[config.mk]
export PLATFORM = ihp-sg13g2
export DESIGN_NAME = pipe_hazard_ctrl_flat
export DESIGN_NICKNAME = d
export VERILOG_FILES = /design/src/rtl/pipe_hazard_ctrl_pkg.sv /design/src/rtl/pipe_hazard_ctrl_if.sv /design/src/rtl/pipe_hazard_ctrl_fwd_unit.sv /design/src/rtl/pipe_hazard_ctrl.sv /design/src/flat_wrapper.sv
export SDC_FILE = /design/constraint.sdc
export NUM_CORES = 1
export LEC_CHECK = 0
export CAP_MARGIN = 20
export CORE_AREA = 30 30 93 96
export CTS_BUF_LIST = sg13g2_buf_8
export DETAILED_ROUTE_END_ITERATION = 12
export DIE_AREA = 0 0 123 126
export DONT_BUFFER_PORTS = 1
export GPL_TIMING_DRIVEN = 0
export PLACE_DENSITY = 0.63
export SETUP_SLACK_MARGIN = 0.3
export SLEW_MARGIN = 40
export SYNTH_ARGS = -nofsm -noshare
export SYNTH_HDL_FRONTEND = slang
export SYNTH_HIERARCHICAL = 1
export SYNTH_SLANG_ARGS = --single-unit
[constraint.sdc]
create_clock -name CLK -period 1 [get_ports CLK]
set_input_delay 0.05 -clock CLK [delete_from_list [all_inputs] [get_ports CLK]]
set_output_delay 0.05 -clock CLK [all_outputs]
set_load 0.03 [all_outputs]
[src/rtl/pipe_hazard_ctrl_pkg.sv]
// Shared types and constants for the OTTER pipeline hazard controller.
package pipe_ctrl_pkg;

  typedef enum logic {
    MEM_IDLE = 1'b0,
    MEM_WAIT = 1'b1
  } mem_state_t;

  typedef logic [1:0] fwd_sel_t;

  localparam fwd_sel_t FWD_RF = 2'b00;
  localparam fwd_sel_t FWD_W  = 2'b01;
  localparam fwd_sel_t FWD_M  = 2'b10;

  localparam logic [1:0] RESULT_SRC_LOAD = 2'b01;

endpackage

[src/rtl/pipe_hazard_ctrl_if.sv]
// Datapath <-> hazard controller bundle. The master is the datapath, the slave the controller.
interface pipe_hazard_ctrl_if #(
  parameter int REG_ADDR_W = 5
);
  import pipe_ctrl_pkg::*;

  logic [REG_ADDR_W-1:0] Rs1D, Rs2D, Rs1E, Rs2E, RdE, RdM, RdW;
  logic [1:0]            ResultSrcE;
  logic                  PCSrcE, RegWriteM, RegWriteW;

  // Memory handshake: MemReqOut is held high from the first request cycle until the
  // cycle MemAckM is seen (or the wait times out); the access completes on that edge.
  logic                  MemReqM, MemAckM, MemReqOut, MemErr;

  fwd_sel_t              ForwardAE, ForwardBE;
  logic                  StallF, StallD, StallE, StallM;
  logic                  FlushD, FlushE, FlushW;
  logic [31:0]           PerfLuCnt, PerfMemCnt;
  mem_state_t            mem_state_dbg;

  modport master (
    output Rs1D, Rs2D, Rs1E, Rs2E, RdE, RdM, RdW, ResultSrcE, PCSrcE,
           RegWriteM, RegWriteW, MemReqM, MemAckM,
    input  ForwardAE, ForwardBE, StallF, StallD, StallE, StallM,
           FlushD, FlushE, FlushW, MemReqOut, MemErr, PerfLuCnt, PerfMemCnt,
           mem_state_dbg
  );

  modport slave (
    input  Rs1D, Rs2D, Rs1E, Rs2E, RdE, RdM, RdW, ResultSrcE, PCSrcE,
           RegWriteM, RegWriteW, MemReqM, MemAckM,
    output ForwardAE, ForwardBE, StallF, StallD, StallE, StallM,
           FlushD, FlushE, FlushW, MemReqOut, MemErr, PerfLuCnt, PerfMemCnt,
           mem_state_dbg
  );

endinterface

[src/rtl/pipe_hazard_ctrl_fwd_unit.sv]
// Forwarding select for one E-stage ALU operand; the M-stage result wins over W.
module fwd_unit
  import pipe_ctrl_pkg::*;
#(
  parameter int REG_ADDR_W = 5
) (
  input  logic [REG_ADDR_W-1:0] rs_e,
  input  logic                  reg_write_m,
  input  logic [REG_ADDR_W-1:0] rd_m,
  input  logic                  reg_write_w,
  input  logic [REG_ADDR_W-1:0] rd_w,
  output fwd_sel_t              fwd_sel
);

  always_comb begin
    fwd_sel = FWD_RF;
    if (reg_write_m && (rd_m != '0) && (rd_m == rs_e)) begin
      fwd_sel = FWD_M;
    end else if (reg_write_w && (rd_w != '0) && (rd_w == rs_e)) begin
      fwd_sel = FWD_W;
    end
  end

endmodule

[src/rtl/pipe_hazard_ctrl.sv]
// Hazard/sequencing controller for the 5-stage OTTER core: forwarding, load-use, branch
// flush and data-memory wait FSM. Stall-cycle counters are built only with HAZARD_PERF_EN.
module pipe_hazard_ctrl
  import pipe_ctrl_pkg::*;
#(
  parameter int MEM_TIMEOUT = 15,
  parameter int REG_ADDR_W  = 5
) (
  input  logic               CLK,
  input  logic               RST_N,
  pipe_hazard_ctrl_if.slave  hz
);

  localparam int                CNT_W    = $clog2(MEM_TIMEOUT + 1);
  localparam logic [CNT_W-1:0]  CNT_LAST = CNT_W'(MEM_TIMEOUT - 1);

  mem_state_t       state_q, state_d;
  logic [CNT_W-1:0] cnt_q, cnt_d;
  logic             mem_err_q, mem_err_d;
  logic             mem_stall, lw_stall, mem_req_out;
  fwd_sel_t         fwd_a, fwd_b;

  fwd_unit #(.REG_ADDR_W(REG_ADDR_W)) u_fwd_a (
    .rs_e        (hz.Rs1E),
    .reg_write_m (hz.RegWriteM),
    .rd_m        (hz.RdM),
    .reg_write_w (hz.RegWriteW),
    .rd_w        (hz.RdW),
    .fwd_sel     (fwd_a)
  );

  fwd_unit #(.REG_ADDR_W(REG_ADDR_W)) u_fwd_b (
    .rs_e        (hz.Rs2E),
    .reg_write_m (hz.RegWriteM),
    .rd_m        (hz.RdM),
    .reg_write_w (hz.RegWriteW),
    .rd_w        (hz.RdW),
    .fwd_sel     (fwd_b)
  );

  assign lw_stall = (hz.ResultSrcE == RESULT_SRC_LOAD) && (hz.RdE != '0) &&
                    ((hz.RdE == hz.Rs1D) || (hz.RdE == hz.Rs2D));

  always_ff @(posedge CLK or negedge RST_N) begin
    if (!RST_N) begin
      state_q   <= MEM_IDLE;
      cnt_q     <= '0;
      mem_err_q <= 1'b0;
    end else begin
      state_q   <= state_d;
      cnt_q     <= cnt_d;
      mem_err_q <= mem_err_d;
    end
  end

  // The timeout cycle itself releases the pipeline; the error pulse follows one cycle later.
  always_comb begin
    state_d     = state_q;
    cnt_d       = cnt_q;
    mem_err_d   = 1'b0;
    mem_stall   = 1'b0;
    mem_req_out = hz.MemReqM;
    case (state_q)
      MEM_IDLE: begin
        if (hz.MemReqM && !hz.MemAckM) begin
          mem_stall = 1'b1;
          state_d   = MEM_WAIT;
          cnt_d     = CNT_W'(1);
        end
      end
      MEM_WAIT: begin
        mem_req_out = 1'b1;
        if (hz.MemAckM) begin
          state_d = MEM_IDLE;
          cnt_d   = '0;
        end else if (cnt_q == CNT_LAST) begin
          state_d   = MEM_IDLE;
          cnt_d     = '0;
          mem_err_d = 1'b1;
        end else begin
          cnt_d     = cnt_q + CNT_W'(1);
          mem_stall = 1'b1;
        end
      end
      default: begin
        state_d = MEM_IDLE;
        cnt_d   = '0;
      end
    endcase
  end

  logic stall_f, stall_d, stall_e, stall_m, flush_d, flush_e, flush_w;
  fwd_sel_t fwd_a_o, fwd_b_o;
  logic mem_req_o;

  // A memory wait freezes everything and drops E/D flushes; the held E stage re-raises them.
  always_comb begin
    stall_f   = 1'b0;
    stall_d   = 1'b0;
    stall_e   = 1'b0;
    stall_m   = 1'b0;
    flush_d   = 1'b0;
    flush_e   = 1'b0;
    flush_w   = 1'b0;
    fwd_a_o   = fwd_a;
    fwd_b_o   = fwd_b;
    mem_req_o = mem_req_out;
    if (!RST_N) begin
      flush_d   = 1'b1;
      flush_e   = 1'b1;
      flush_w   = 1'b1;
      fwd_a_o   = FWD_RF;
      fwd_b_o   = FWD_RF;
      mem_req_o = 1'b0;
    end else if (mem_stall) begin
      stall_f = 1'b1;
      stall_d = 1'b1;
      stall_e = 1'b1;
      stall_m = 1'b1;
      flush_w = 1'b1;
    end else begin
      stall_f = lw_stall;
      stall_d = lw_stall;
      flush_e = lw_stall || hz.PCSrcE;
      flush_d = hz.PCSrcE;
    end
  end

  assign hz.StallF        = stall_f;
  assign hz.StallD        = stall_d;
  assign hz.StallE        = stall_e;
  assign hz.StallM        = stall_m;
  assign hz.FlushD        = flush_d;
  assign hz.FlushE        = flush_e;
  assign hz.FlushW        = flush_w;
  assign hz.ForwardAE     = fwd_a_o;
  assign hz.ForwardBE     = fwd_b_o;
  assign hz.MemReqOut     = mem_req_o;
  assign hz.MemErr        = mem_err_q;
  assign hz.mem_state_dbg = state_q;

`ifdef HAZARD_PERF_EN
  logic [31:0] perf_lu_q, perf_lu_d, perf_mem_q, perf_mem_d;

  always_comb begin
    perf_lu_d  = perf_lu_q;
    perf_mem_d = perf_mem_q;
    if (lw_stall && !mem_stall && (perf_lu_q != 32'hFFFF_FFFF)) begin
      perf_lu_d = perf_lu_q + 32'd1;
    end
    if (mem_stall && (perf_mem_q != 32'hFFFF_FFFF)) begin
      perf_mem_d = perf_mem_q + 32'd1;
    end
  end

  always_ff @(posedge CLK or negedge RST_N) begin
    if (!RST_N) begin
      perf_lu_q  <= '0;
      perf_mem_q <= '0;
    end else begin
      perf_lu_q  <= perf_lu_d;
      perf_mem_q <= perf_mem_d;
    end
  end

  assign hz.PerfLuCnt  = perf_lu_q;
  assign hz.PerfMemCnt = perf_mem_q;
`else
  assign hz.PerfLuCnt  = 32'd0;
  assign hz.PerfMemCnt = 32'd0;
`endif

endmodule
[src/flat_wrapper.sv]
// flat-port wrapper written by rule: the top's interface ports become plain ports
module pipe_hazard_ctrl_flat import pipe_ctrl_pkg::*;
#(
  parameter int MEM_TIMEOUT = 15,
  parameter int REG_ADDR_W  = 5
)
  (CLK, RST_N, hz_Rs1D, hz_Rs2D, hz_Rs1E, hz_Rs2E, hz_RdE, hz_RdM, hz_RdW, hz_ResultSrcE, hz_PCSrcE, hz_RegWriteM, hz_RegWriteW, hz_MemReqM, hz_MemAckM, hz_ForwardAE, hz_ForwardBE, hz_StallF, hz_StallD, hz_StallE, hz_StallM, hz_FlushD, hz_FlushE, hz_FlushW, hz_MemReqOut, hz_MemErr, hz_PerfLuCnt, hz_PerfMemCnt, hz_mem_state_dbg);
  pipe_hazard_ctrl_if #(.REG_ADDR_W(REG_ADDR_W)) hz_i ();
  input  logic CLK;
  input  logic RST_N;
  input wire logic [$bits(hz_i.Rs1D)-1:0] hz_Rs1D;
  input wire logic [$bits(hz_i.Rs2D)-1:0] hz_Rs2D;
  input wire logic [$bits(hz_i.Rs1E)-1:0] hz_Rs1E;
  input wire logic [$bits(hz_i.Rs2E)-1:0] hz_Rs2E;
  input wire logic [$bits(hz_i.RdE)-1:0] hz_RdE;
  input wire logic [$bits(hz_i.RdM)-1:0] hz_RdM;
  input wire logic [$bits(hz_i.RdW)-1:0] hz_RdW;
  input wire logic [$bits(hz_i.ResultSrcE)-1:0] hz_ResultSrcE;
  input wire logic [$bits(hz_i.PCSrcE)-1:0] hz_PCSrcE;
  input wire logic [$bits(hz_i.RegWriteM)-1:0] hz_RegWriteM;
  input wire logic [$bits(hz_i.RegWriteW)-1:0] hz_RegWriteW;
  input wire logic [$bits(hz_i.MemReqM)-1:0] hz_MemReqM;
  input wire logic [$bits(hz_i.MemAckM)-1:0] hz_MemAckM;
  output wire logic [$bits(hz_i.ForwardAE)-1:0] hz_ForwardAE;
  output wire logic [$bits(hz_i.ForwardBE)-1:0] hz_ForwardBE;
  output wire logic [$bits(hz_i.StallF)-1:0] hz_StallF;
  output wire logic [$bits(hz_i.StallD)-1:0] hz_StallD;
  output wire logic [$bits(hz_i.StallE)-1:0] hz_StallE;
  output wire logic [$bits(hz_i.StallM)-1:0] hz_StallM;
  output wire logic [$bits(hz_i.FlushD)-1:0] hz_FlushD;
  output wire logic [$bits(hz_i.FlushE)-1:0] hz_FlushE;
  output wire logic [$bits(hz_i.FlushW)-1:0] hz_FlushW;
  output wire logic [$bits(hz_i.MemReqOut)-1:0] hz_MemReqOut;
  output wire logic [$bits(hz_i.MemErr)-1:0] hz_MemErr;
  output wire logic [$bits(hz_i.PerfLuCnt)-1:0] hz_PerfLuCnt;
  output wire logic [$bits(hz_i.PerfMemCnt)-1:0] hz_PerfMemCnt;
  output wire logic [$bits(hz_i.mem_state_dbg)-1:0] hz_mem_state_dbg;
  assign hz_i.Rs1D = hz_Rs1D;
  assign hz_i.Rs2D = hz_Rs2D;
  assign hz_i.Rs1E = hz_Rs1E;
  assign hz_i.Rs2E = hz_Rs2E;
  assign hz_i.RdE = hz_RdE;
  assign hz_i.RdM = hz_RdM;
  assign hz_i.RdW = hz_RdW;
  assign hz_i.ResultSrcE = hz_ResultSrcE;
  assign hz_i.PCSrcE = hz_PCSrcE;
  assign hz_i.RegWriteM = hz_RegWriteM;
  assign hz_i.RegWriteW = hz_RegWriteW;
  assign hz_i.MemReqM = hz_MemReqM;
  assign hz_i.MemAckM = hz_MemAckM;
  assign hz_ForwardAE = hz_i.ForwardAE;
  assign hz_ForwardBE = hz_i.ForwardBE;
  assign hz_StallF = hz_i.StallF;
  assign hz_StallD = hz_i.StallD;
  assign hz_StallE = hz_i.StallE;
  assign hz_StallM = hz_i.StallM;
  assign hz_FlushD = hz_i.FlushD;
  assign hz_FlushE = hz_i.FlushE;
  assign hz_FlushW = hz_i.FlushW;
  assign hz_MemReqOut = hz_i.MemReqOut;
  assign hz_MemErr = hz_i.MemErr;
  assign hz_PerfLuCnt = hz_i.PerfLuCnt;
  assign hz_PerfMemCnt = hz_i.PerfMemCnt;
  assign hz_mem_state_dbg = hz_i.mem_state_dbg;
  pipe_hazard_ctrl #(.MEM_TIMEOUT(MEM_TIMEOUT), .REG_ADDR_W(REG_ADDR_W)) u_core (.CLK(CLK), .RST_N(RST_N), .hz(hz_i));
endmodule
==> flow_summary.ini, run 1 <==
[clock_tree]
clockBufferDepth = 2
clock_tree.htree_level_count = 1
clk_pin_slew_worst_paths_ns = 0.02
cts.sinks = 6
clockRootBuffer = buf_8
cts_tree = built
numCtsBuffers = 3
clock_latency_ns = 0.12
hold_buffers = 0

[setup_path]
cp-start-kind = register
setup.worst_path.class = register to output port
crit_start = u_core/cnt_q[1]
cp.required_ns = 0.95
path_max_fanout = 4
reg2reg_to = u_core/cnt_q[1]
r2r_setup_slack_ns = -0.15
reg2reg_depth = 11
arrival_ns = 1.12
cp-endpoint = hz_FlushD
end_kind = output port
reg2reg_from = u_core/cnt_q[1]

[route]
drt_iter0_drc = 73
wl_metal4_um = 209
first_pass_iters = 4
wl_per_cell_um = 28.6
vias = 1154
drc_errors = 0
wirelength_um = 7430
ant_nets = 0
metal3_length_um = 3010
viasPerCell = 4.44
metal2_length_um = 4210

[power_and_ir_drop]
leakagePower_uw = 0.0952
power.density_nw_per_um2 = 423
power_uw = 1130
vdd_drop_max_mv = 1.97

[global_route]
grt-ovfl-total = 0
antenna_found_initial = 0
grt_pass1_vias = 1145
grt_pass1_wl_um = 9800
grt_max_degree = 15
track_usage_pct = 6.21

[timing]
worst_pin_slew_ns = 0.374
final.setup_skew_ns = 0.0000670
max_freq_mhz = 858
drv_fanout = 0
final-setup-viol-count = 9
min_period_ns = 1.17
holdWs_ns = 0.0269
slew_headroom_pct = 85.1
report.final.slew_viol_count = 0
fin_ws_ns = -0.165
hold_violations = 0
finalCritPeriodShare_pct = 117
rsz0062_at_grt = yes

[hold_path]
min_path_type = input pin to asynchronous set/reset pin

[place]
dpl.hpwl_um = 6600
place_ws_ns = -0.189
place.gp.congestion = 0.591
dpl.cell_count = 236
place.port_buffers = 0

[die]
rows = 17
boundaryPins = 122
dieWidth_um = 123
core_area_um2 = 4010
start_util_pct = 46.8
die_y_um = 126
tap_cells = 0
die_area_um2 = 15500

[synth]
syn_area_per_cell_um2 = 10.8
ys_top_cells_by_area = buf_1 26%, xor2_1 17%, dfrbpq_1 16%
yosys.area.top_type = buf_1
ys_seq_area_share_pct = 15.7
ys_warn_count = 6
synth-seq-cells = 6
netlist.area_leader.share_pct = 25.5
synth_cell_types = 25
syn_area_um2 = 1880
synth_cells = 173

[finish]
final_common_cell = buf_1
drive_above_1_share_pct = 13.8
num_antenna_cells = 0
nets = 305
mostFrequentLayoutCells = 79 x buf_1, 64 x tielo, 22 x xor2_1, 12 x o21ai_1, 7 x nand2_1
syn_to_final_growth_pct = 42.4
fillCellCount = 217
fin_cells = 260

[run_status]
violations = negative setup slack
status = finished, violations left

[flow_run]
max-cap-violations = 0
how the worst min path moves through the flow:
stage,depth (start not counted),start,to,slack [ns]
after floorplan,0,RST_N,u_core/cnt_q[0],0.15
after global placement,0,RST_N,u_core/cnt_q[3],0.15
after detailed placement,0,RST_N,u_core/cnt_q[3],0.15
after CTS,0,RST_N,u_core/hz.mem_state_dbg,0.03
after global routing,0,RST_N,u_core/cnt_q[0],0.03
final,0,RST_N,u_core/cnt_q[3],0.03
critical path: stages (launching register included):
cell	delay [ns]
dfrbpq_2	0.18
and2_2	0.11
nand3b_1	0.12
o21ai_1	0.12
buf_2	0.12
inv_2	0.03
o21ai_1	0.30
power breakdown:
group | switching [uW] | internal, uW | total (uW)
Clock | 73.8 | 223 | 297
Combinational | 286 | 150 | 437
Sequential | 20.5 | 375 | 396
cell usage after synthesis:
library cell and instances:
and4_1 2, inv_2 1, buf_1 66, a21oi_1 4, o21ai_1 12, xnor2_1 4
inv_1 4, dfrbpq_1 6, nand2_1 8, tielo 1, nand3b_1 2, nand3_1 4
and2_1 6, nor2b_1 4, and2_2 1, xor2_1 22, or2_1 3, a21o_1 1
a22oi_1 1, or4_1 1, nor2_1 6, nor3_2 4, nor4_2 2, nor4_1 2
nor3_1 6
cell type report:
type / count / area (um2) / area share [%]
Sequential cell: 6 / 301 / 11.3
Buffer: 66 / 503 / 18.8
Inverter: 5 / 29.0 / 1.09
Tie cell: 64 / 464 / 17.4
Multi-Input combinational cell: 95 / 1110 / 41.7
Clock inverter: 1 / 5.44 / 0.204
Clock buffer: 3 / 70.8 / 2.65
Timing Repair Buffer: 20 / 183 / 6.86
timing repair:
action	in CTS	in global routing
gates resized for setup	14	9
setup buffers	16	4
pin swaps	13	15
endpoints found under the setup margin	17	18
sequential cells by signal, summed over array words and instances, names as in the netlist:
signal / count
u_core/cnt_q: 4
u_core/hz.mem_state_dbg: 1
u_core/hz.MemErr: 1
cell families after synthesis:
group	after synthesis	share of synthesized area (%)
buf+inv	71	27.1
simple gates	51	27.8
xor+xnor	26	20.1
compound gates	18	8.99
flops	6	15.7
other cells	1	0.387
stage by stage:
step | setup TNS, ns | instance area, um2 | utilization [%]
after CTS | -0.453 | 2590 | 64.7
after global routing | -1.76 | 2670 | 66.6
final | -1.08 | 2670 | 66.6
after global placement | -0.514 | 2350 | 58.6
after floorplan | -0.0416 | 2350 | -
after detailed placement | -0.706 | 2350 | 58.6
metal layers:
metal | global-route usage, % | up-vias | part of all wire [%]
Metal5 | 0 | - | 0
Metal4 | 0 | 0 | 2.8
Metal3 | 9.28 | 38 | 41
Metal2 | 16.5 | 505 | 57
Metal1 | - | 611 | -
(Power assumes the default switching activity.)
==> run 2: changes to the inputs <==
CTS_BUF_LIST = sg13g2_buf_2   (was sg13g2_buf_8)
clock period = 1.3 ns   (was 1 ns; I/O delays follow)
==> flow_summary.ini, run 2 (synthesized netlist as in run 1, its figures left out) <==
[run_status]
status = completed

[setup_path]
critPathSlowestCell = dfrbpq_2
cp-start-kind = register
worstPathCellList = and2_2, nand3b_1, buf_1, buf_1, buf_1, buf_1, buf_1, buf_1, buf_1, buf_2, nand3b_1, a21oi_1
cp_slowest_stage_delay_ns = 0.19
setup.worst_path.class = register to register
path_max_fanout = 2
path_delay_family = buffers and inverters
arrival_ns = 1.22
cp.required_ns = 1.32
cp_common_cell = buf_1
crit_buf_inv = 8
end_kind = register

[timing]
rsz0062_at_grt = yes
hold_violations = 0
holdWs_ns = 0.0105
final-setup-viol-count = 0
final.setup_skew_ns = 0.00592
finalCritPeriodShare_pct = 92.5
slew_headroom_pct = 84.9
worst_pin_slew_ns = 0.379
drv_fanout = 0
max_freq_mhz = 831
min_period_ns = 1.20
report.final.slew_viol_count = 0

[power_and_ir_drop]
intPower_uw = 463
swShare_pct = 37.8
power.share.clock_pct = 14.4
p_switching_uw = 281
power.density_nw_per_um2 = 284
vdd_drop_max_mv = 2.39
leakagePower_uw = 0.0975
power_uw = 744
pwr-share-seq_pct = 40.6
combinationalPowerShare_pct = 45.0

[global_route]
grt_max_degree = 15
grt_pass1_wl_um = 9660
track_usage_pct = 6.11
grt-ovfl-total = 0
antenna_found_initial = 0
grt_pass1_vias = 1114

[clock_tree]
clockBufferDepth = 2
clockRootBuffer = buf_2
clk_pin_slew_worst_paths_ns = 0.05
clock_latency_ns = 0.15
cts_tree = built
numCtsBuffers = 3
cts.sinks = 6
clock_tree.htree_level_count = 1

[flow_run]
max-cap-violations = 0

[route]
wl_metal4_um = 181
drc_errors = 0
wirelength_um = 7320
drt_iter0_drc = 102
viasPerCell = 4.53
first_pass_iters = 4
metal2_length_um = 3940
vias = 1182
metal3_length_um = 3190
wl_per_cell_um = 28.0
ant_nets = 0

[finish]
fin_cells = 261
mostFrequentLayoutCells = 80 x buf_1, 64 x tielo, 22 x xor2_1, 12 x o21ai_1
syn_to_final_growth_pct = 39.7
final_common_cell = buf_1
largest_reg_flops = 4
num_antenna_cells = 0
nets = 306
drive_above_1_share_pct = 11.5
regMostFlops = u_core/cnt_q

[place]
place.port_buffers = 0
dpl.cell_count = 236
place.gp.congestion = 0.611
dpl.hpwl_um = 6480

[die]
die_y_um = 126
boundaryPins = 122
die_area_um2 = 15500
core_area_um2 = 4010
rows = 17
tap_cells = 0
start_util_pct = 46.8
dieWidth_um = 123

[hold_path]
min_path_type = input pin to asynchronous set/reset pin
==> run 2: path summary, 6_finish.rpt <==
| check | startpoint | slack (ns) | end | cells past startpoint |
|---|---|---|---|---|
| max | u_core/cnt_q[2] | 0.1 | u_core/cnt_q[1] | 12 |
| min | RST_N | 0.01 | u_core/cnt_q[3] | 0 |
| max reg2reg | u_core/cnt_q[2] | 0.1 | u_core/cnt_q[1] | 12 |
| min reg2reg | u_core/cnt_q[0] | 0.36 | u_core/cnt_q[2] | 2 |
| max in group asynchronous | RST_N | 1.26 | u_core/cnt_q[1] | 0 |
| min in group CLK | hz_MemAckM | 0.10 | u_core/hz.MemErr | 2 |
==> run 2: through the flow <==
step / worst slack, ns / TNS [ns] / util [%] / instance area, um2
6_report: 0.0972 / 0 / 65.4 / 2620
5_1_grt: -0.0321 / -0.0321 / 65.4 / 2620
4_1_cts: 0.125 / 0 / 64.2 / 2570
3_5_place_dp: 0.103 / 0 / 58.6 / 2350
3_3_place_gp: 0.112 / 0 / 58.6 / 2350
2_1_floorplan: 0.256 / 0 / - / 2350
==> run 2: area by class of cell <==
cell class	instances	area (um2)
multi-input cells	95	1090
tie cells	64	464
inverters	5	29.0
clock buffers	4	36.3
flip-flops and latches	6	301
repair buffers	21	191
fillers	223	1390
plain buffers	66	512
==> run 2: worst reg2reg max path: cells and delay by family (launching register included) <==
| family | cells | stage delay (ns) |
|---|---|---|
| compound gates | 1 | 0.10 |
| simple gates | 3 | 0.23 |
| buf+inv | 8 | 0.55 |
| flops | 1 | 0.19 |
==> run 2: timing repair <==
item	CTS	global route
setup endpoints to repair	7	11
setup buffers	19	2
hold buffers	0	0
gates resized for setup	10	6
pin swaps	6	4
==> run 2: power groups by stage <==
stage,Sequential [uW],Clock (uW),Combinational (uW)
final,302,107,335
after global routing,304,118,359
after global placement,307,0,267
after floorplan,303,0,256
after detailed placement,309,0,272
after CTS,302,105,302
==> run 2: per-layer routing <==
metal	part of all wire [%]	GRT usage, %	vias to the layer above
Metal2	54	15.6	532
Metal4	2.5	0	0
Metal5	0	0	-
Metal1	-	-	616
Metal3	44	9.61	34
